This run uses the IHP SG13G2 PDK with a modified .lib file. The gates' delay, capacitance and power values were changed, so the results differ from those of the original IHP SG13G2. The other PDK files (.lef, .gds, wire RC) are unchanged.

**config.mk**
```make
export PLATFORM = ihp-sg13g2
export DESIGN_NAME = qosc_ctrl_flat
export DESIGN_NICKNAME = d
export VERILOG_FILES = /design/src/rtl/qosc_pkg.sv /design/src/rtl/qosc_ctrl_if.sv /design/src/rtl/qosc_frame_rx.sv /design/src/rtl/qosc_ctrl.sv /design/src/flat_wrapper.sv
export SDC_FILE = /design/constraint.sdc
export NUM_CORES = 1
export LEC_CHECK = 0
export BUFFER_PORTS_ARGS = -buffer_cell sg13g2_buf_2
export CORE_MARGIN = 20
export CORE_UTILIZATION = 56
export CTS_CLUSTER_DIAMETER = 200
export DETAILED_ROUTE_END_ITERATION = 12
export LIB_FILES = /design/modified/sg13g2_stdcell_typ_1p20V_25C.lib
export PLACE_DENSITY = 0.81
export SKIP_CTS_REPAIR_TIMING = 1
export SYNTH_ARGS = -nofsm -noshare
export SYNTH_HDL_FRONTEND = slang
export SYNTH_SLANG_ARGS = --single-unit
```
**constraint.sdc**
```tcl
create_clock -name clk -period 1.7 [get_ports clk]
set_input_delay 0.17 -clock clk [delete_from_list [all_inputs] [get_ports clk]]
set_output_delay 0.17 -clock clk [all_outputs]
set_load 0.01 [all_outputs]
```
**src/rtl/qosc_pkg.sv**
```systemverilog
// qosc_pkg: shared types and constants for the quadrature oscillator
// configuration controller.
// Optional feature macro: QOSC_CTRL_CHECKSUM_EN (adds an XOR check byte
// at the end of each frame).
package qosc_pkg;

  typedef enum logic [1:0] {
    ST_IDLE = 2'd0,
    ST_RX   = 2'd1,
    ST_LOAD = 2'd2,
    ST_RUN  = 2'd3
  } qosc_state_e;

  localparam int QOSC_WORDS         = 5;
  localparam int QOSC_PAYLOAD_BYTES = 10;

  // Byte positions of each oscillator word inside the frame (little-endian).
  localparam int IDX_RE_LO  = 0;
  localparam int IDX_RE_HI  = 1;
  localparam int IDX_IM_LO  = 2;
  localparam int IDX_IM_HI  = 3;
  localparam int IDX_PW_LO  = 4;
  localparam int IDX_PW_HI  = 5;
  localparam int IDX_ARE_LO = 6;
  localparam int IDX_ARE_HI = 7;
  localparam int IDX_AIM_LO = 8;
  localparam int IDX_AIM_HI = 9;

`ifdef QOSC_CTRL_CHECKSUM_EN
  localparam int QOSC_FRAME_BYTES = QOSC_PAYLOAD_BYTES + 1;
`else
  localparam int QOSC_FRAME_BYTES = QOSC_PAYLOAD_BYTES;
`endif

  typedef logic [QOSC_PAYLOAD_BYTES-1:0][7:0] qosc_payload_t;
  typedef logic [QOSC_WORDS-1:0][15:0]        qosc_words_t;

  // Assemble one 16-bit word from its lo/hi byte positions.
  function automatic logic [15:0] qosc_word(input qosc_payload_t p,
                                            input int lo_idx,
                                            input int hi_idx);
    return {p[hi_idx], p[lo_idx]};
  endfunction

endpackage

```
**src/rtl/qosc_ctrl_if.sv**
```systemverilog
// qosc_ctrl_if: byte-serial configuration port (valid/ready handshake).
// The master drives bytes, the slave (qosc_ctrl) returns ready.
interface qosc_ctrl_if;
  logic [7:0] cfg_data;
  logic       cfg_valid;
  logic       cfg_start;
  logic       cfg_ready;

  modport master (output cfg_data, output cfg_valid, output cfg_start, input cfg_ready);
  modport slave  (input cfg_data, input cfg_valid, input cfg_start, output cfg_ready);
endinterface

```
**src/rtl/qosc_frame_rx.sv**
```systemverilog
// qosc_frame_rx: byte index counter and shadow registers for one frame.
// With QOSC_CTRL_CHECKSUM_EN a running XOR of the payload is kept and the
// final byte is compared against it instead of being stored.
// shadow is the next-state view so the last payload byte is visible in the
// same cycle frame_done is flagged.
module qosc_frame_rx
  import qosc_pkg::*;
(
  input  logic          clk,
  input  logic          rst_n,
  input  logic          acc,        // byte accepted this cycle
  input  logic          start,      // accepted byte is byte 0 of a frame
  input  logic [7:0]    data,
  input  logic          rx_active,  // controller is collecting a frame
  output qosc_payload_t shadow,
  output logic          frame_done,
  output logic          frame_bad
);

  localparam logic [3:0] LAST_IDX    = 4'(QOSC_FRAME_BYTES - 1);
  localparam logic [3:0] PAYLOAD_END = 4'(QOSC_PAYLOAD_BYTES);

  logic [3:0]    idx_q, idx_d;
  qosc_payload_t shadow_q, shadow_d;
  logic          frame_done_s;
  logic          frame_bad_s;
`ifdef QOSC_CTRL_CHECKSUM_EN
  logic [7:0]    xor_q, xor_d;
`endif

  // Index/shadow update: a start byte always opens a fresh frame.
  always_comb begin
    idx_d        = idx_q;
    shadow_d     = shadow_q;
    frame_done_s = 1'b0;
    frame_bad_s  = 1'b0;
`ifdef QOSC_CTRL_CHECKSUM_EN
    xor_d        = xor_q;
`endif
    if (acc && start) begin
      idx_d       = 4'd1;
      shadow_d[0] = data;
`ifdef QOSC_CTRL_CHECKSUM_EN
      xor_d       = data;
`endif
    end else if (acc && rx_active) begin
      if (idx_q < PAYLOAD_END) begin
        shadow_d[idx_q] = data;
      end else begin
        shadow_d = shadow_q;
      end
`ifdef QOSC_CTRL_CHECKSUM_EN
      xor_d = xor_q ^ data;
`endif
      if (idx_q == LAST_IDX) begin
        idx_d        = 4'd0;
        frame_done_s = 1'b1;
`ifdef QOSC_CTRL_CHECKSUM_EN
        frame_bad_s  = (data != xor_q);
`else
        frame_bad_s  = 1'b0;
`endif
      end else begin
        idx_d = idx_q + 4'd1;
      end
    end else begin
      idx_d = idx_q;
    end
  end

  // Frame assembly registers.
  always_ff @(posedge clk or negedge rst_n) begin
    if (!rst_n) begin
      idx_q    <= 4'd0;
      shadow_q <= '0;
`ifdef QOSC_CTRL_CHECKSUM_EN
      xor_q    <= 8'h00;
`endif
    end else begin
      idx_q    <= idx_d;
      shadow_q <= shadow_d;
`ifdef QOSC_CTRL_CHECKSUM_EN
      xor_q    <= xor_d;
`endif
    end
  end

  assign shadow     = shadow_d;
  assign frame_done = frame_done_s;
  assign frame_bad  = frame_bad_s;

endmodule

```
**src/rtl/qosc_ctrl.sv**
```systemverilog
// qosc_ctrl: configuration/sequencing controller for the quadrature
// oscillator. Collects a byte frame, commits the five words atomically and
// strobes load for LOAD_CYCLES cycles (1..15).
// Optional feature macro: QOSC_CTRL_CHECKSUM_EN.
module qosc_ctrl
  import qosc_pkg::*;
#(
  parameter int unsigned LOAD_CYCLES = 2
) (
  input  logic        clk,
  input  logic        rst_n,
  qosc_ctrl_if.slave  cfg,
  input  logic        restart,
  input  logic        err_clr,
  output logic        load,
  output logic [15:0] re_coeff,
  output logic [15:0] im_coeff,
  output logic [15:0] power,
  output logic [15:0] accu_re_init,
  output logic [15:0] accu_im_init,
  output logic        configured,
  output logic        busy,
  output logic        err
);

  localparam logic [3:0] LOAD_CNT_INIT = 4'(LOAD_CYCLES - 1);

  qosc_state_e   state_q, state_d;
  logic [3:0]    cnt_q, cnt_d;
  qosc_words_t   words_q, words_d;
  logic          load_q, load_d;
  logic          ready_q, ready_d;
  logic          busy_q, busy_d;
  logic          configured_q, configured_d;
  logic          err_q, err_d;

  logic          acc_s;
  logic          rx_s;
  logic          commit_s;
  logic          abort_s;
  logic          bad_s;
  qosc_payload_t shadow_s;
  logic          frame_done_s;
  logic          frame_bad_s;

  assign acc_s = cfg.cfg_valid & ready_q;
  assign rx_s  = (state_q == ST_RX);

  qosc_frame_rx u_frame_rx (
    .clk        (clk),
    .rst_n      (rst_n),
    .acc        (acc_s),
    .start      (cfg.cfg_start),
    .data       (cfg.cfg_data),
    .rx_active  (rx_s),
    .shadow     (shadow_s),
    .frame_done (frame_done_s),
    .frame_bad  (frame_bad_s)
  );

  // Next-state logic; start bytes take priority over restart and frame end.
  always_comb begin
    state_d  = state_q;
    cnt_d    = cnt_q;
    commit_s = 1'b0;
    abort_s  = 1'b0;
    bad_s    = 1'b0;
    case (state_q)
      ST_IDLE: begin
        if (acc_s && cfg.cfg_start) begin
          state_d = ST_RX;
        end else begin
          state_d = ST_IDLE;
        end
      end
      ST_RX: begin
        if (acc_s && cfg.cfg_start) begin
          abort_s = 1'b1;
        end else if (frame_done_s && frame_bad_s) begin
          bad_s   = 1'b1;
          state_d = configured_q ? ST_RUN : ST_IDLE;
        end else if (frame_done_s) begin
          commit_s = 1'b1;
          cnt_d    = LOAD_CNT_INIT;
          state_d  = ST_LOAD;
        end else begin
          state_d = ST_RX;
        end
      end
      ST_LOAD: begin
        if (cnt_q == 4'd0) begin
          state_d = ST_RUN;
        end else begin
          cnt_d = cnt_q - 4'd1;
        end
      end
      ST_RUN: begin
        if (acc_s && cfg.cfg_start) begin
          state_d = ST_RX;
        end else if (restart) begin
          cnt_d   = LOAD_CNT_INIT;
          state_d = ST_LOAD;
        end else begin
          state_d = ST_RUN;
        end
      end
      default: begin
        state_d = ST_IDLE;
        cnt_d   = 4'd0;
      end
    endcase
  end

  // Next values of the registered outputs, derived from the next state.
  always_comb begin
    words_d = words_q;
    if (commit_s) begin
      words_d[0] = qosc_word(shadow_s, IDX_RE_LO,  IDX_RE_HI);
      words_d[1] = qosc_word(shadow_s, IDX_IM_LO,  IDX_IM_HI);
      words_d[2] = qosc_word(shadow_s, IDX_PW_LO,  IDX_PW_HI);
      words_d[3] = qosc_word(shadow_s, IDX_ARE_LO, IDX_ARE_HI);
      words_d[4] = qosc_word(shadow_s, IDX_AIM_LO, IDX_AIM_HI);
    end else begin
      words_d = words_q;
    end
    configured_d = configured_q | commit_s;
    if (abort_s || bad_s) begin
      err_d = 1'b1;
    end else if (err_clr) begin
      err_d = 1'b0;
    end else begin
      err_d = err_q;
    end
    // Until the first commit the oscillator stays preloaded, even while a
    // frame is being received.
    load_d  = (state_d == ST_IDLE) || (state_d == ST_LOAD) ||
              ((state_d == ST_RX) && !configured_d);
    ready_d = (state_d != ST_LOAD);
    busy_d  = (state_d == ST_RX) || (state_d == ST_LOAD);
  end

  // State, counter and output registers.
  always_ff @(posedge clk or negedge rst_n) begin
    if (!rst_n) begin
      state_q      <= ST_IDLE;
      cnt_q        <= 4'd0;
      words_q      <= '0;
      load_q       <= 1'b1;
      ready_q      <= 1'b1;
      busy_q       <= 1'b0;
      configured_q <= 1'b0;
      err_q        <= 1'b0;
    end else begin
      state_q      <= state_d;
      cnt_q        <= cnt_d;
      words_q      <= words_d;
      load_q       <= load_d;
      ready_q      <= ready_d;
      busy_q       <= busy_d;
      configured_q <= configured_d;
      err_q        <= err_d;
    end
  end

  assign cfg.cfg_ready  = ready_q;
  assign load           = load_q;
  assign re_coeff       = words_q[0];
  assign im_coeff       = words_q[1];
  assign power          = words_q[2];
  assign accu_re_init   = words_q[3];
  assign accu_im_init   = words_q[4];
  assign configured     = configured_q;
  assign busy           = busy_q;
  assign err            = err_q;

endmodule

```
**src/flat_wrapper.sv**
```systemverilog
// flat-port wrapper written by rule: the top's interface ports become plain ports
module qosc_ctrl_flat import qosc_pkg::*;
#(
  parameter int unsigned LOAD_CYCLES = 2
)
  (clk, rst_n, restart, err_clr, load, re_coeff, im_coeff, power, accu_re_init, accu_im_init, configured, busy, err, cfg_cfg_data, cfg_cfg_valid, cfg_cfg_start, cfg_cfg_ready);
  qosc_ctrl_if cfg_i ();
  input  logic clk;
  input  logic rst_n;
  input  logic restart;
  input  logic err_clr;
  output logic load;
  output logic [15:0] re_coeff;
  output logic [15:0] im_coeff;
  output logic [15:0] power;
  output logic [15:0] accu_re_init;
  output logic [15:0] accu_im_init;
  output logic configured;
  output logic busy;
  output logic err;
  input wire logic [$bits(cfg_i.cfg_data)-1:0] cfg_cfg_data;
  input wire logic [$bits(cfg_i.cfg_valid)-1:0] cfg_cfg_valid;
  input wire logic [$bits(cfg_i.cfg_start)-1:0] cfg_cfg_start;
  output wire logic [$bits(cfg_i.cfg_ready)-1:0] cfg_cfg_ready;
  assign cfg_i.cfg_data = cfg_cfg_data;
  assign cfg_i.cfg_valid = cfg_cfg_valid;
  assign cfg_i.cfg_start = cfg_cfg_start;
  assign cfg_cfg_ready = cfg_i.cfg_ready;
  qosc_ctrl #(.LOAD_CYCLES(LOAD_CYCLES)) u_core (.clk(clk), .rst_n(rst_n), .cfg(cfg_i), .restart(restart), .err_clr(err_clr), .load(load), .re_coeff(re_coeff), .im_coeff(im_coeff), .power(power), .accu_re_init(accu_re_init), .accu_im_init(accu_im_init), .configured(configured), .busy(busy), .err(err));
endmodule
```
**ihp-sg13g2_excerpts/config.mk**
```make
# Some lines of ihp-sg13g2/config.mk
# The design's config.mk overrides what is set with ?=.
export DONT_USE_CELLS += \
sg13g2_lgcp_1 \
sg13g2_sighold \
sg13g2_slgcp_1 \
sg13g2_dfrbp_2
export MIN_ROUTING_LAYER    ?= Metal2
export MAX_ROUTING_LAYER    ?= Metal5
```
**ihp-sg13g2_excerpts/tech.lef**
```lef
# Some lines of ihp-sg13g2/lef/sg13g2_tech.lef
LAYER Metal2
  TYPE ROUTING ;
  DIRECTION VERTICAL ;
  PITCH 0.48 ;
  WIDTH 0.20 ;
END Metal2
LAYER Metal3
  TYPE ROUTING ;
  DIRECTION HORIZONTAL ;
  PITCH 0.42 ;
  WIDTH 0.20 ;
END Metal3
LAYER Metal4
  TYPE ROUTING ;
  DIRECTION VERTICAL ;
  PITCH 0.48 ;
  WIDTH 0.20 ;
END Metal4
LAYER Metal5
  TYPE ROUTING ;
  DIRECTION HORIZONTAL ;
  PITCH 0.42 ;
  WIDTH 0.20 ;
END Metal5
# Some lines of ihp-sg13g2/lef/sg13g2_stdcell.lef
SITE CoreSite
  CLASS CORE ;
  SIZE 0.48 BY 3.78 ;
END CoreSite
```
**ihp-sg13g2_excerpts/setRC.tcl**
```tcl
# Some lines of ihp-sg13g2/setRC.tcl
# kohm/um and pF/um, for estimates until the routed wires are extracted.
set_layer_rc -layer Metal2 -resistance 2.53519E-03 -capacitance 1.69121E-04
set_layer_rc -layer Metal3 -resistance 1.54329E-03 -capacitance 1.82832E-04
set_layer_rc -layer Metal4 -resistance 6.31424E-04 -capacitance 1.66454E-04
set_layer_rc -layer Metal5 -resistance 6.84051E-04 -capacitance 8.57431E-05
set_wire_rc -signal -resistance 2.07259E-03 -capacitance 1.73072E-04
set_wire_rc -clock -resistance 2.48603E-03 -capacitance 1.44812E-04
```
**ihp-sg13g2_excerpts/modified/cells.lib**
```liberty
/* Modified .lib (not the original IHP SG13G2 values) */
/* Excerpt of the modified library that the flow read. Cells: for some kinds of gate, the type with
   the most instances after synthesis of run 1. It also covers part of the worst setup path after
   layout of run 1. Delay tables are given for some arcs of that path, cut to the rows and columns
   near its slews and loads. Where several tables fit an arc's edges, the slowest sets its delay;
   tables that set no delay on this path are left out. Further tables are examples, with their first
   few index points only. Other cells, attributes and tables are omitted. */
/* /design/modified/sg13g2_stdcell_typ_1p20V_25C.lib (modified) */
library (sg13g2_stdcell_typ_1p20V_25C) {
  delay_model : table_lookup;
  capacitive_load_unit (1,pf);
  leakage_power_unit : "1pW";
  time_unit : "1ns";
  voltage_unit : "1V";
  nom_voltage : 1.2;
  power_lut_template (POWER_7x7ds1) {
    variable_1 : input_transition_time;
    variable_2 : total_output_net_capacitance;
  }
  lu_table_template (TIMING_DELAY_7x7ds1) {
    variable_1 : input_net_transition;
    variable_2 : total_output_net_capacitance;
  }
  power_lut_template (passive_POWER_7x1ds1) {
    variable_1 : input_transition_time;
  }
  cell (sg13g2_a21oi_1) {
    area : 9.072;
    cell_leakage_power : 141.951;
    pin (Y) {
      direction : "output";
      function : "!((A1*A2)+B1)";
      max_capacitance : 0.3;
      timing () {
        related_pin : "A1";
        timing_sense : negative_unate;
        timing_type : combinational;
        cell_rise (TIMING_DELAY_7x7ds1) {
          index_1 ("0.0186, 0.0966");
          index_2 ("0.001, 0.0234");
          values ( \
            "0.0464411, 0.176916", \
            "0.0719213, 0.20905" \
          );
        }
      }
    }
    pin (A1) {
      direction : "input";
      capacitance : 0.0030742;
    }
    pin (A2) {
      direction : "input";
      capacitance : 0.00311048;
    }
    pin (B1) {
      direction : "input";
      capacitance : 0.00293586;
    }
  }
  cell (sg13g2_and2_1) {
    area : 9.072;
    cell_leakage_power : 129.353;
    pin (X) {
      direction : "output";
      function : "(A*B)";
      max_capacitance : 0.3;
      timing () {
        related_pin : "A";
        timing_sense : positive_unate;
        timing_type : combinational;
        cell_rise (TIMING_DELAY_7x7ds1) {
          index_1 ("0.0186, 0.0966, 0.174");
          index_2 ("0.001, 0.0234, 0.039");
          values ( \
            "0.0623196, 0.126977, 0.168058", \
            "0.092578, 0.15815, 0.19916", \
            "0.112434, 0.178783, 0.220005" \
          );
        }
      }
    }
    pin (A) {
      direction : "input";
      capacitance : 0.00190692;
    }
    pin (B) {
      direction : "input";
      capacitance : 0.00190209;
    }
  }
  cell (sg13g2_buf_2) {
    area : 9.072;
    pin (X) {
      direction : "output";
      function : "A";
      max_capacitance : 0.6;
      timing () {
        related_pin : "A";
        timing_sense : positive_unate;
        timing_type : combinational;
        cell_fall (TIMING_DELAY_7x7ds1) {
          index_1 ("0.0966, 0.174");
          index_2 ("0.001, 0.0468, 0.078");
          values ( \
            "0.098302, 0.16175, 0.197326", \
            "0.122394, 0.187766, 0.223496" \
          );
        }
      }
    }
    pin (A) {
      direction : "input";
      capacitance : 0.00201683;
    }
  }
  cell (sg13g2_buf_4) {
    area : 14.5152;
    cell_leakage_power : 242.895;
    pin (X) {
      direction : "output";
      function : "A";
      max_capacitance : 1.2;
    }
    pin (A) {
      direction : "input";
      capacitance : 0.00285066;
    }
  }
  cell (sg13g2_dfrbpq_1) {
    area : 48.9888;
    cell_leakage_power : 479.885;
    pin (Q) {
      direction : "output";
      function : "IQ";
      max_capacitance : 0.3;
      timing () {
        related_pin : "CLK";
        timing_sense : non_unate;
        timing_type : rising_edge;
        cell_rise (TIMING_DELAY_7x7ds1) {
          index_1 ("0.0186, 0.0966");
          index_2 ("0.0234, 0.039");
          values ( \
            "0.203832, 0.243682", \
            "0.238926, 0.278883" \
          );
        }
      }
    }
    pin (CLK) {
      direction : "input";
      capacitance : 0.00301895;
      internal_power () {
        rise_power (passive_POWER_7x1ds1) {
          index_1 ("0.0186, 0.0966");
          values ( \
            "0.0086165, 0.00831519" \
          );
        }
      }
    }
    pin (D) {
      direction : "input";
      capacitance : 0.00154739;
    }
    pin (RESET_B) {
      direction : "input";
      capacitance : 0.00554446;
    }
    ff (IQ,IQN) {
      clear : "RESET_B'";
      clocked_on : "CLK";
      next_state : "D";
    }
  }
  cell (sg13g2_inv_1) {
    area : 5.4432;
    cell_leakage_power : 81.2741;
    pin (Y) {
      direction : "output";
      function : "!(A)";
      max_capacitance : 0.3;
      timing () {
        related_pin : "A";
        timing_sense : negative_unate;
        timing_type : combinational;
        cell_rise (TIMING_DELAY_7x7ds1) {
          index_1 ("0.0186, 0.0966, 0.174");
          index_2 ("0.001, 0.0234, 0.039");
          values ( \
            "0.0141896, 0.0585789, 0.0884145", \
            "0.027485, 0.0878915, 0.118916", \
            "0.0341269, 0.111111, 0.145754" \
          );
        }
      }
    }
    pin (A) {
      direction : "input";
      capacitance : 0.00229396;
    }
  }
  cell (sg13g2_mux2_1) {
    area : 18.144;
    cell_leakage_power : 236.485;
    pin (X) {
      direction : "output";
      function : "(!S*A0)+(S*A1)";
      max_capacitance : 0.3;
      timing () {
        related_pin : "A0";
        timing_sense : positive_unate;
        timing_type : combinational;
        cell_rise (TIMING_DELAY_7x7ds1) {
          index_1 ("0.0186, 0.0966, 0.174");
          index_2 ("0.001, 0.0234, 0.039");
          values ( \
            "0.0544337, 0.103091, 0.133675", \
            "0.0789026, 0.127789, 0.15844", \
            "0.0955535, 0.145055, 0.175805" \
          );
        }
      }
    }
    pin (A0) {
      direction : "input";
      capacitance : 0.0030308;
    }
    pin (A1) {
      direction : "input";
      capacitance : 0.00314422;
    }
    pin (S) {
      direction : "input";
      capacitance : 0.00550484;
    }
  }
  cell (sg13g2_nand2_1) {
    area : 7.2576;
    cell_leakage_power : 84.4954;
    pin (Y) {
      direction : "output";
      function : "!(A*B)";
      max_capacitance : 0.3;
      internal_power () {
        related_pin : "B";
        rise_power (POWER_7x7ds1) {
          index_1 ("0.0186, 0.0966, 0.174");
          index_2 ("0.001, 0.0234");
          values ( \
            "0.00245523, 0.00264093", \
            "0.00226322, 0.00246959", \
            "0.00240965, 0.00239197" \
          );
        }
      }
    }
    pin (A) {
      direction : "input";
      capacitance : 0.00265506;
    }
    pin (B) {
      direction : "input";
      capacitance : 0.00273987;
    }
  }
  cell (sg13g2_nand2b_2) {
    area : 14.5152;
    pin (Y) {
      direction : "output";
      function : "!(!A_N*B)";
      max_capacitance : 0.6;
      timing () {
        related_pin : "B";
        timing_sense : negative_unate;
        timing_type : combinational;
        cell_fall (TIMING_DELAY_7x7ds1) {
          index_1 ("0.0186, 0.0966, 0.174");
          index_2 ("0.001, 0.0468");
          values ( \
            "0.031346, 0.147169", \
            "0.0553452, 0.194229", \
            "0.0686775, 0.235131" \
          );
        }
      }
    }
    pin (A_N) {
      direction : "input";
      capacitance : 0.00202371;
    }
    pin (B) {
      direction : "input";
      capacitance : 0.00516641;
    }
  }
  cell (sg13g2_nor2_1) {
    area : 7.2576;
    cell_leakage_power : 105.313;
    pin (Y) {
      direction : "output";
      function : "!(A+B)";
      max_capacitance : 0.3;
      timing () {
        related_pin : "A";
        timing_sense : negative_unate;
        timing_type : combinational;
        cell_rise (TIMING_DELAY_7x7ds1) {
          index_1 ("0.0186, 0.0966");
          index_2 ("0.001, 0.0234");
          values ( \
            "0.0520154, 0.214417", \
            "0.0813571, 0.25301" \
          );
        }
      }
    }
    pin (A) {
      direction : "input";
      capacitance : 0.0026758;
    }
    pin (B) {
      direction : "input";
      capacitance : 0.00256877;
    }
  }
  cell (sg13g2_o21ai_1) {
    area : 9.072;
    cell_leakage_power : 100.046;
    pin (Y) {
      direction : "output";
      function : "!((A1+A2)*B1)";
      max_capacitance : 0.3;
      timing () {
        related_pin : "B1";
        timing_sense : negative_unate;
        timing_type : combinational;
        when : "(!A1 * A2)";
        cell_fall (TIMING_DELAY_7x7ds1) {
          index_1 ("0.0186, 0.0966");
          index_2 ("0.001, 0.0234");
          values ( \
            "0.024426, 0.100337", \
            "0.041055, 0.131924" \
          );
        }
      }
      internal_power () {
        related_pin : "B1";
        rise_power (POWER_7x7ds1) {
          index_1 ("0.0186, 0.0966, 0.174");
          index_2 ("0.001, 0.0234");
          values ( \
            "0.00155353, 0.00202463", \
            "0.00141284, 0.00180812", \
            "0.00154886, 0.00167542" \
          );
        }
      }
    }
    pin (A1) {
      direction : "input";
      capacitance : 0.00286582;
    }
    pin (A2) {
      direction : "input";
      capacitance : 0.00283951;
    }
    pin (B1) {
      direction : "input";
      capacitance : 0.00272819;
    }
  }
  cell (sg13g2_or2_1) {
    area : 9.072;
    cell_leakage_power : 124.087;
    pin (X) {
      direction : "output";
      function : "(A+B)";
      max_capacitance : 0.3;
      timing () {
        related_pin : "B";
        timing_sense : positive_unate;
        timing_type : combinational;
        cell_fall (TIMING_DELAY_7x7ds1) {
          index_1 ("0.0186, 0.0966");
          index_2 ("0.001, 0.0234, 0.039");
          values ( \
            "0.0971984, 0.170398, 0.210916", \
            "0.133314, 0.207492, 0.248376" \
          );
        }
      }
    }
    pin (A) {
      direction : "input";
      capacitance : 0.00195031;
    }
    pin (B) {
      direction : "input";
      capacitance : 0.00181472;
    }
  }
  cell (sg13g2_xnor2_1) {
    area : 14.5152;
    cell_leakage_power : 124.651;
    pin (Y) {
      direction : "output";
      function : "!(A^B)";
      max_capacitance : 0.3;
      timing () {
        related_pin : "A";
        timing_sense : non_unate;
        timing_type : combinational;
        cell_rise (TIMING_DELAY_7x7ds1) {
          index_1 ("0.0186, 0.0966, 0.174");
          index_2 ("0.001, 0.0234");
          values ( \
            "0.055484, 0.190143", \
            "0.0835766, 0.222955", \
            "0.101028, 0.251294" \
          );
        }
      }
    }
    pin (A) {
      direction : "input";
      capacitance : 0.00460987;
    }
    pin (B) {
      direction : "input";
      capacitance : 0.00417241;
    }
  }
}
```
The following results are with the modified .lib, not the original.
==> Yosys cells after proc, flatten, opt, wreduce, memory -nomap -nowiden <==
Cells that the tools add are included.
Widths: inputs -> output; s select.
{ "op_classes": {"mux": 33, "eq_ne": 12, "add_sub_neg": 2, "n_lt_le_gt_ge": 3, "bitwise": 2, "n_reduce_logical": 15} }
{ "op_table": {"columns": ["operator", "count"], "rows": [
  ["$mux 80", 2],
  ["$bwmux 80", 1],
  ["$mux 72", 1],
  ["$demux 8 s4", 1],
  ["$mux 4", 8],
  ["$mux 8", 2],
  ["$mux 1", 12],
  ["$pmux 4 s3", 1],
  ["$ne 2x2->1 const B", 5],
  ["$mux 2", 4],
  ["$pmux 2 s4", 1],
  ["$eq 2x2->1 const B", 3],
  ["$reduce_and 6->1", 1],
  ["$lt 4x5->1 const B", 1],
  ["$add 4x1->4 const B", 1],
  ["$eq 2x1->1 const B", 2],
  ["$eq 4x4->1 const B", 1],
  ["$ge 4x1->1 const B", 1],
  ["$logic_and 1x1->1", 4],
  ["$logic_not 2->1", 2],
  ["$logic_not 4->1", 1],
  ["$lt 4x4->1 const B", 1],
  ["$reduce_bool 2->1", 2],
  ["$sub 4x1->4 const B", 1],
  ["6 further kinds", 8]
]} }
{ "totals": {"ff_bits": 175, "inputBits": 14, "output_inout_bits": 85, "elab_cells": 90} }

==> Logic depth before layout (Yosys ltp) <==
Gate-level depths: netlist of run 1.
{ "depth": {"word_depth": 11, "mapped_depth": 11, "ltp_nobuf": 5} }

==> By module <==
From an unflattened synthesis of run 1, not the netlist that was laid out.
{ "unflattened": {"cells_unflattened": 454, "hier_area_um2": 13125.3} }
{ "by_module_without_submodules": {"columns": ["mod", "instances", "cells_per_inst", "area_each_um2", "seq_area_each_um2"], "rows": [
  ["qosc_ctrl", 1, 230, 6796.6, 4458.0],
  ["qosc_frame_rx", 1, 224, 6328.6, 4115.1]
]} }

==> Worst setup path after synthesis of run 1 <==
Ideal clock, no wire load.
{ "synth_path": {"path_kind": "reg-to-reg", "from": "register u_core.state_q[1]", "to": "register u_core.words_q, in the netlist u_core.accu_im_init[10]", "t_required_ns": 1.589, "path_buffers": 6, "stages_incl_launch_ff": 12, "synth_period_minus_slack_ns": 1.209, "arrival_ns": 1.098, "setup_ns": 0.111, "path_slack_ns": 0.491, "cell_sequence": "dfrbpq_1 -> buf_8 -> nand2b_1 -> buf_4 -> or4_1 -> buf_1 -> or2_1 -> buf_1 -> buf_4 -> buf_4 -> nand2_1 -> o21ai_1"} }
{ "synth_via": {"elab_chain_len": 7, "elab_cells_between_ends": 9, "classes_between": "eq/ne (1); mux (7); reduce/logical (1)"} }
{ "synth_rtl": {"columns": ["item", "line_no", "rtl"], "rows": [
  ["start, declared", "qosc_ctrl.sv:28", "qosc_state_e state_q, state_d;"],
  ["start signal, assigned", "qosc_ctrl.sv:154", "state_q <= state_d;"],
  ["$eq 2x1->1 *", "qosc_ctrl.sv:47, qosc_ctrl.sv:68", null],
  ["$logic_and 1x1->1", "qosc_frame_rx.sv:46", "end else if (acc && rx_active) begin"],
  ["$mux 1", "qosc_frame_rx.sv:46", null],
  ["$mux 1", "qosc_frame_rx.sv:40", "if (acc && start) begin"],
  ["$mux 1", "qosc_ctrl.sv:82", "end else if (frame_done_s) begin"],
  ["$mux 1", "qosc_ctrl.sv:77", "if (acc_s && cfg.cfg_start) begin"],
  ["$mux 1", "qosc_ctrl.sv:68", "case (state_q)"],
  ["end signal, assigned", "qosc_ctrl.sv:156", "words_q <= words_d;"],
  ["end, declared", "qosc_ctrl.sv:30", "qosc_words_t words_q, words_d;"]
]} }
Mark *: on every way between the ends. The rest lies on a longest branch, timed or not.
A chain may end at the register's enable or synchronous reset.

==> Final worst setup path of run 1 <==
{ "layout_path": {"from": "register u_core.state_q[0]", "to": "register u_core.words_q, in the netlist u_core.accu_re_init[12]"} }
Same word-level chain as after synthesis.

==> The excerpt's cells in the synthesized netlist of run 1 <==
{ "synth_cell_usage": {"columns": ["cell", "count", "total_area_um2"], "rows": [
  ["dfrbpq_1", 167, 8181.1],
  ["o21ai_1", 143, 1297.3],
  ["nand2_1", 123, 892.7],
  ["inv_1", 27, 147.0],
  ["buf_4", 26, 377.4],
  ["mux2_1", 17, 308.4],
  ["a21oi_1", 10, 90.7],
  ["nor2_1", 10, 72.6],
  ["buf_2", 9, 81.6],
  ["or2_1", 4, 36.3],
  ["and2_1", 2, 18.1],
  ["xnor2_1", 1, 14.5],
  ["types not in the excerpt (15)", 62, 673.0],
  ["total", 601, 12190.8]
]} }

==> Slew, load and delay along the final worst setup path of run 1 <==
With extracted wires. A load is pins plus wire; the timer also models wire resistance, so a delay can differ from the table's value at that load.
{ "layout_launch": {"path_kind": "reg-to-reg", "launch_clock_arrival_ns": 0.3334} }
{ "layout_arcs": {"columns": ["cell", "arc", "edges", "input_wire_delay_ns", "input_slew_ns", "fanout", "load_pF", "arc_delay_ns", "out_arrival_ns"], "rows": [
  ["dfrbpq_1", "CLK to Q", "rise to rise", 0.0000, 0.0260, 7, 0.0291, 0.2216, 0.5550],
  ["nand2b_2", "B to Y", "rise to fall", 0.0003, 0.1138, 7, 0.0320, 0.1559, 0.7112],
  ["or4_1", "C to X", "fall to fall", 0.0005, 0.1359, 4, 0.0157, 0.2942, 1.0058],
  ["or2_1", "B to X", "fall to fall", 0.0002, 0.0951, 6, 0.0326, 0.2305, 1.2365],
  ["buf_2", "A to X", "fall to fall", 0.0003, 0.1270, 8, 0.0290, 0.1466, 1.3834],
  ["buf_1", "A to X", "fall to fall", 0.0007, 0.0591, 4, 0.0125, 0.0993, 1.4834],
  ["buf_1", "A to X", "fall to fall", 0.0001, 0.0482, 7, 0.0277, 0.1317, 1.6152],
  ["nand2_1", "B to Y", "fall to rise", 0.0003, 0.0928, 1, 0.0078, 0.0858, 1.7012],
  ["o21ai_1", "B1 to Y", "rise to fall", 0.0001, 0.0640, 1, 0.0068, 0.0560, 1.7574]
]} }
{ "layout_path_end": {"arrival_ns": 1.7575, "t_required_ns": 1.9224, "path_slack_ns": 0.1650} }

The following results are with the modified .lib, not the original.
==> results of run 1 <==
-- state kept, by name, indices dropped and copies added, names as in the netlist --
name and flops:
u_core.re_coeff 16, u_core.cnt_q 4, u_core.u_frame_rx.idx_q 4, u_core.accu_re_init 16, u_core.power 16, u_core.cfg.cfg_ready 1, u_core.busy 1, u_core.accu_im_init 16
u_core.err 1, u_core.u_frame_rx.shadow_q 72, u_core.state_q 2, u_core.configured 1, u_core.load 1, u_core.im_coeff 16
-- cells by family after synthesis --
family                    share of synthesized area (%)
muxes                                              2.53
AOI/OAI and AO/OA                                  12.1
and+or+nand+nor                                    12.3
buffers and inverters                              5.77
DFF                                                67.1
xor gates and xnor gates                          0.238
-- worst max-delay path, delay by kind of cell, from the launching register on --
family,cells,cell delay [ps]
AO/OA/AOI/OAI,1,60
buffers and inverters,3,380
AND/OR/NAND/NOR,4,770
flip-flops,1,220
-- area by class of cell --
class                   count  area [um^2]
flip-flops and latches    167         8180
multi-input cells         363         3320
repair buffers            195         1680
clock buffers              56         1610
inverters                  27          147
fillers                   894         6230
-- through the flow --
| step | utilization, % | std cells | worst slack, ps | hold slack, ps |
|---|---|---|---|---|
| 6_report | 70.5 | 808 | 165 | 16.0 |
| 5_1_grt | 70.5 | 808 | 38.1 | 0.860 |
| 4_1_cts | 70.0 | 801 | 78.0 | -8.41 |
| 3_5_place_dp | 62.4 | 745 | 93.7 | 239 |
| 3_3_place_gp | 62.4 | 745 | 190 | 241 |
| 2_1_floorplan | - | 601 | 491 | 226 |
-- report_power, final --
part	switching (W)	total [W]	internal, W
combinational	0.000717	0.00119	0.000473
clock	0.00122	0.00429	0.00308
sequential	0.000221	0.00527	0.00504
total	0.00215	0.0107	0.00859
-- layer usage --
metal	vias up	track usage, %	routed length, um
Metal5	-	0	0
Metal4	0	0.0126	632
Metal3	105	13.6	10000
Metal2	2370	22.9	12500
Metal1	2542	-	-
-- path summary, 6_finish.rpt --
kind	depth (start not counted)	end	from	slack, ps
min	2	u_core.u_frame_rx.shadow_q[65]	cfg_cfg_data[1]	20
min reg2reg	2	u_core.re_coeff[2]	u_core.re_coeff[2]	250
max	8	u_core.accu_re_init[12]	u_core.state_q[0]	160
max in group asynchronous	4	u_core.u_frame_rx.shadow_q[31]	rst_n	1030
min in group asynchronous	2	u_core.im_coeff[2]	rst_n	200
max reg2reg	8	u_core.accu_re_init[12]	u_core.state_q[0]	160
-- placed cells by master, fill, tap and decap left out, types with 10 or more instances in the layout --
| cell type | instances |
|---|---|
| nor2_1 | 10 |
| buf_16 | 16 |
| buf_2 | 112 |
| nand2_2 | 11 |
| nand2_1 | 123 |
| a21oi_1 | 10 |
| o21ai_1 | 143 |
| inv_1 | 27 |
| buf_8 | 33 |
| buf_1 | 76 |
| mux2_1 | 17 |
| dfrbpq_1 | 167 |
==> impl_metrics.yaml, run 1 <==
cells_and_area:
  area_growth_pct: 22.5
  stdcell_area_um2: 14900
  final_nets: 817
  n_antenna_cell: 0
  drive_gt1_share_pct: 22.6
grt:
  grt_overflow_total: 0
  grt_pass1_wl_um: 36100
  grt_max_degree: 17
  grt_use_total_pct: 8.87
  antenna_found_initial: 0
  grt_pass1_vias: 5152
die:
  die_area_um2: 35200
  floorplan.initialDensity_pct: 57.6
  tap_cells: 0
  die_x_um: 188
  core_um2: 21200
  rows: 38
  ios: 99
  die_h_um: 188
yosys:
  synth.most_common_cell: "dfrbpq_1"
  ys_seq_area_share_pct: 67.1
  ys_ff_latch: 167
  ys.flop_type: "dfrbpq_1"
  syn_nets: 615
  synth_cells: 601
  synth_top_area_cell: "dfrbpq_1"
  ys_types: 27
  syn_area_um2: 12200
  synth_top_cell_area_share_pct: 67.1
  synth_area_leaders: "dfrbpq_1 67%, o21ai_1 11%, nand2_1 7.3%, buf_4 3.1%, mux2_1 2.5%"
  synth.avg_cell_area_um2: 20.3
  ys_warn_count: 1
  synth_common_cells: "167 x dfrbpq_1, 143 x o21ai_1, 123 x nand2_1"
clocking:
  clk_path_buf_depth: 3
  numCtsBuffers: 49
  path_clk_slew_ps: 30
  clk_latency_ps: 340
  cts-root-buf: "buf_8"
  cts_tree: "done"
  htreeDepth: 5
  cts_sinks: 167
placement:
  postPlaceCellArea_um2: 13200
  io_buffers: 98
  place_congestion: 0.546
  hpwlAfterDp_um: 17100
critical_path:
  cp_max_fo: 8
  crit_top_cell: "buf_1"
  cp.arrival_ps: 1760
  cp.required_ps: 1920
  worstSetupEndpointType: "register"
  slowest_delay_ps: 290
  worstPathCellList: "nand2b_2, or4_1, or2_1, buf_2, buf_1, buf_1, nand2_1, o21ai_1"
  critical_path_class: "register to register"
  cpMaxStageDelayCell: "or4_1"
  startpoint_type: "register"
routing:
  viasPerCell: 6.21
  routed_wl_um: 23200
  wl_per_cell_um: 28.7
  ant_nets: 0
  vias: 5017
  dr.pass1.iters: 4
  first_iter_violations: 242
  drcViolationCount: 0
sta:
  hold_viol: 0
  drv_fanout: 1
  rsz0062_at_grt: "no"
  final-max-slew-violation-count: 0
  maxSlewHeadroom_pct: 86.8
  fin_skew_ps: 5.49
  setup_tns_ps: 0
  worst_pin_slew_ps: 331
  clock.fmax_mhz: 651
  final.min_clock_period_ps: 1540
  timing.final.crit_share_pct: 90.3
  finalSetupViolCount: 0
status:
  status: "finished with violations"
  violations: "max-fanout violations"
pwr:
  total_power_w: 0.0107
  p_leak_nw: 397
  ir_drop_uv: 7510
  power_density_nw_per_um2: 720
min_path:
  hold_class: "input port to register"
flow_run:
  maxCapViolations: 0
Note: power is estimated with default switching activity, not from simulation.
==> run 2: changes to the inputs <==
Settings changed: ABC_CLOCK_PERIOD_IN_PS set to 1700, RECOVER_POWER set to 50.
The following results are with the modified .lib, not the original.
==> run 2 against run 1 <==
  * The flow still finishes with violations (max-fanout violations)
  * Critical endpoint unchanged
  * Maximum frequency is essentially flat
  * Largest cell class unchanged
  * Combinational power about the same
  * Power down 0.38%
==> impl_metrics.yaml, run 2 (synthesis results as in run 1) <==
status:
  status: "finished with violations"
  violations: "max-fanout violations"
cells_and_area:
  final_common_cell: "dfrbpq_1"
  final_nets: 817
  area_growth_pct: 21.7
  drive_gt1_share_pct: 16.5
  largest_reg_flops: 72
  n_antenna_cell: 0
  fillers: 918
  layout_common_cells: "167 x dfrbpq_1, 143 x o21ai_1, 126 x buf_1"
  top_register: "u_core.u_frame_rx.shadow_q"
die:
  die_area_um2: 35200
  ios: 99
  die_x_um: 188
  core_um2: 21200
  tap_cells: 0
  die_h_um: 188
  floorplan.initialDensity_pct: 57.6
  rows: 38
flow_run:
  maxCapViolations: 0
routing:
  vias: 5014
  wl_per_cell_um: 28.5
  first_iter_violations: 257
  wl_metal4_um: 938
  dr_wl_metal3_um: 9850
  viasPerCell: 6.21
  ant_nets: 0
  routed.top_layer: "Metal4"
  wl_metal2_um: 12300
  dr.pass1.iters: 4
  routed_wl_um: 23000
  drcViolationCount: 0
sta:
  worst_pin_slew_ps: 333
  hold_viol: 0
  timing.final.crit_share_pct: 90.3
  finalSetupViolCount: 0
  fin_skew_ps: 5.21
  hold_slack_ps: 17.6
  rsz0062_at_grt: "no"
  drv_fanout: 1
  clock.fmax_mhz: 651
  maxSlewHeadroom_pct: 86.7
  final-max-slew-violation-count: 0
  final.min_clock_period_ps: 1540
  setup_tns_ps: 0
critical_path:
  cp.arrival_ps: 1760
  startpoint_type: "register"
  critical_path_class: "register to register"
  cp_max_fo: 8
  cp.required_ps: 1920
  worstSetupEndpointType: "register"
placement:
  hpwlAfterDp_um: 17100
  io_buffers: 98
  place_congestion: 0.546
grt:
  grt_max_degree: 17
  grt_pass1_wl_um: 36100
  grt_use_total_pct: 8.87
  antenna_found_initial: 0
  grt_pass1_vias: 5152
  grt_overflow_total: 0
clocking:
  cts-root-buf: "buf_8"
  cts_sinks: 167
  cts_tree: "done"
  clk_latency_ps: 340
  htreeDepth: 5
  clk_path_buf_depth: 3
  numCtsBuffers: 49
  path_clk_slew_ps: 30
pwr:
  ir_drop_uv: 5580
  p_leak_nw: 396
  power_density_nw_per_um2: 721
min_path:
  hold_class: "input port to register"
## run 2: cell count changes in the layout (fill, tap and decap cells not counted)
cell,change
buf_1,+50
buf_2,-50
## run 2: cell type report
| cell class | count | area, um^2 | area share (%) |
|---|---|---|---|
| Timing Repair Buffer | 195 | 1590 | 10.7 |
| Inverter | 27 | 147 | 0.990 |
| Clock buffer | 56 | 1610 | 10.8 |
| Sequential cell | 167 | 8180 | 55.1 |
| Multi-Input combinational cell | 363 | 3320 | 22.3 |
## run 2: per-layer routing
layer / global-route usage [%] / up-vias
Metal5: 0 / -
Metal4: 0.0126 / 0
Metal3: 13.6 / 123
Metal2: 22.9 / 2350
Metal1: - / 2541
## run 2: final timing paths
path                              startpoint                        endpoint  slack (ps)  cells after the start
max                        u_core.state_q[0]         u_core.accu_re_init[12]         160                      8
min                          cfg_cfg_data[1]  u_core.u_frame_rx.shadow_q[65]          20                      2
max reg2reg                u_core.state_q[0]         u_core.accu_re_init[12]         160                      8
min reg2reg                  u_core.cnt_q[3]                 u_core.cnt_q[3]         250                      2
max in group asynchronous              rst_n  u_core.u_frame_rx.shadow_q[33]         830                      4
min in group asynchronous              rst_n   u_core.u_frame_rx.shadow_q[2]         300                      2
## run 2: power by group
part           switching [W]  total [W]  internal, W
logic               0.000712    0.00116     0.000446
registers           0.000218    0.00526      0.00504
clock network        0.00121    0.00428      0.00308
total                0.00214     0.0107      0.00857
## run 2: through the flow
| step | utilization (%) | area (um^2) | cells | total power [W] | worst slack, ps |
|---|---|---|---|---|---|
| floorplan | - | 12200 | 601 | 0.00594 | 491 |
| global placement | 62.4 | 13200 | 745 | 0.00636 | 190 |
| detailed placement | 62.4 | 13200 | 745 | 0.00646 | 93.7 |
| CTS | 70.0 | 14800 | 801 | 0.0108 | 78.0 |
| global route | 70.1 | 14800 | 808 | 0.0111 | 38.1 |
| finish | 70.1 | 14800 | 808 | 0.0107 | 164 |
## run 2: worst max-delay path, stage by stage (launching register included)
cell and delay (ps):
dfrbpq_1 220, nand2b_2 160, or4_1 290, or2_1 230
buf_2 150, buf_1 100, buf_1 130, nand2_1 90
o21ai_1 60
==> run 3: changes to the inputs <==
--- a/config.mk
+++ b/config.mk
@@ -12,4 +12,5 @@
 export CTS_CLUSTER_DIAMETER = 200
 export DETAILED_ROUTE_END_ITERATION = 12
+export GPL_TIMING_DRIVEN = 0
 export LIB_FILES = /design/modified/sg13g2_stdcell_typ_1p20V_25C.lib
 export PLACE_DENSITY = 0.81
==> constraint.sdc (replaced) <==
create_clock -name clk -period 1.7 [get_ports clk]
set_input_delay 0.17 -clock clk [delete_from_list [all_inputs] [get_ports clk]]
set_output_delay 0.17 -clock clk [all_outputs]
set_load 0.005 [all_outputs]
The following results are with the modified .lib, not the original.
==> run 3 against run 2 <==
  * Die area stayed put
  * Global-route usage increased by 0.75 points
  * Non-clock buffer count rose by 21
  * Sequential power fell by 0.8%
  * The run still ends with max-fanout violations unresolved
  * Register-to-register slack lost 70 ps
==> impl_metrics.yaml, run 3 (synthesis results as in run 1) <==
routing:
  vias: 5250
  viasPerCell: 6.33
  first_iter_violations: 319
  wl_metal2_um: 13000
  wl_per_cell_um: 30.7
  drcViolationCount: 0
  dr_wl_metal3_um: 11100
  dr.pass1.iters: 4
  routed_wl_um: 25500
  wl_metal4_um: 1390
  ant_nets: 0
cells_and_area:
  top_register: "u_core.u_frame_rx.shadow_q"
  final_common_cell: "dfrbpq_1"
  n_antenna_cell: 0
  regArea_um2: 8180
  drive_gt1_share_pct: 17.0
  utilization_pct: 71.6
  fillers: 903
  area_growth_pct: 24.4
  multi_input_area_um2: 3310
  layout_common_cells: "167 x dfrbpq_1, 143 x buf_1, 143 x o21ai_1"
  final_nets: 838
  largest_reg_flops: 72
critical_path:
  slowest_delay_ps: 300
  critical_path_class: "register to register"
  cp.arrival_ps: 1830
  cpMaxStageDelayCell: "nor4_2"
  worstSetupEndpointType: "register"
  cp_max_fo: 8
  crit_top_cell: "buf_4"
  cp.required_ps: 1920
  startpoint_type: "register"
  worstPathCellList: "buf_8, buf_2, nand2b_1, buf_4, nor4_2, nand2b_1, buf_4, buf_4, buf_1, nand2_1, o21ai_1"
grt:
  grt_max_degree: 17
  grt_use_total_pct: 9.62
  antenna_found_initial: 0
  grt_pass1_wl_um: 38600
  grt_overflow_total: 0
  grt_pass1_vias: 5306
sta:
  rsz0062_at_grt: "no"
  finalSetupViolCount: 0
  worst_pin_slew_ps: 329
  hold_viol: 0
  fin_skew_ps: 4.01
  timing.final.crit_share_pct: 94.6
  final.min_clock_period_ps: 1610
  drv_fanout: 1
  finalWorstSetupSlack_ps: 92.6
  maxSlewHeadroom_pct: 86.9
  final-max-slew-violation-count: 0
  clock.fmax_mhz: 622
placement:
  hpwlAfterDp_um: 18700
  place_congestion: 0.541
  place_ws_ps: -204
  io_buffers: 97
die:
  rows: 38
  die_h_um: 188
  ios: 99
  die_area_um2: 35200
  die_x_um: 188
  tap_cells: 0
  floorplan.initialDensity_pct: 57.6
  core_um2: 21200
status:
  status: "finished with violations"
  violations: "max-fanout violations"
clocking:
  numCtsBuffers: 49
  clk_path_buf_depth: 3
  cts_tree: "done"
  path_clk_slew_ps: 30
  htreeDepth: 5
  clk_latency_ps: 330
  cts_sinks: 167
  cts-root-buf: "buf_8"
pwr:
  p_leak_nw: 384
  power_density_nw_per_um2: 705
  ir_drop_uv: 8670
flow_run:
  maxCapViolations: 0
min_path:
  hold_class: "input port to register"
==> run 3: cell count changes in the layout (fill, tap and decap cells not counted), sizes merged <==
cell         change
buf             +26
dlygate4sd3      -5
==> run 3: metrics by stage <==
stage	instance area, um^2	TNS [ps]	power [W]	cells	hold WS [ps]
6_report	15200	0	0.0107	829	16.2
5_1_grt	15200	0	0.0111	829	1.07
4_1_cts	15100	-9770	0.0107	818	2.14
3_5_place_dp	13500	-8440	0.00646	762	243
3_3_place_gp	13100	-114100	0.00633	698	236
2_1_floorplan	12200	0	0.00590	601	226
==> run 3: layout make-up <==
type                    instances  share of cell area (%)
clock buffers                  56                    10.6
plain buffers                  43                    3.63
inverters                      27                   0.969
flip-flops and latches        167                    54.0
repair buffers                173                    9.02
multi-input cells             363                    21.8
==> run 3: worst paths after layout <==
kind,startpoint,cells after the start,slack [ps],end
worst min register to register,u_core.cnt_q[3],2,250,u_core.cnt_q[3]
min in group asynchronous,rst_n,2,250,u_core.u_frame_rx.shadow_q[23]
worst min-delay path,cfg_cfg_data[5],2,20,u_core.u_frame_rx.shadow_q[69]
worst max-delay path,u_core.state_q[1],11,90,u_core.accu_re_init[14]
worst max register to register,u_core.state_q[1],11,90,u_core.accu_re_init[14]
max in group asynchronous,rst_n,5,850,u_core.accu_re_init[6]
==> run 3: where the power goes <==
part	total [W]	switching [W]	internal [W]
sequential	0.00522	0.000179	0.00504
combinational	0.00120	0.000725	0.000470
clock	0.00427	0.00120	0.00307
total	0.0107	0.00210	0.00859
==> run 3: metal layers <==
metal,global-route usage [%],vias to the layer above,share of wire [%]
Metal1,-,2583,-
Metal2,24.3,2494,51
Metal3,14.9,173,43
Metal4,0.340,0,5.5
Metal5,0,-,0
==> run 3: critical path, delay by kind of cell, from the launching register on <==
kind | cells | cell delay, ps
simple gates | 4 | 670
buf+inv | 6 | 600
flops | 1 | 160
compound gates | 1 | 60
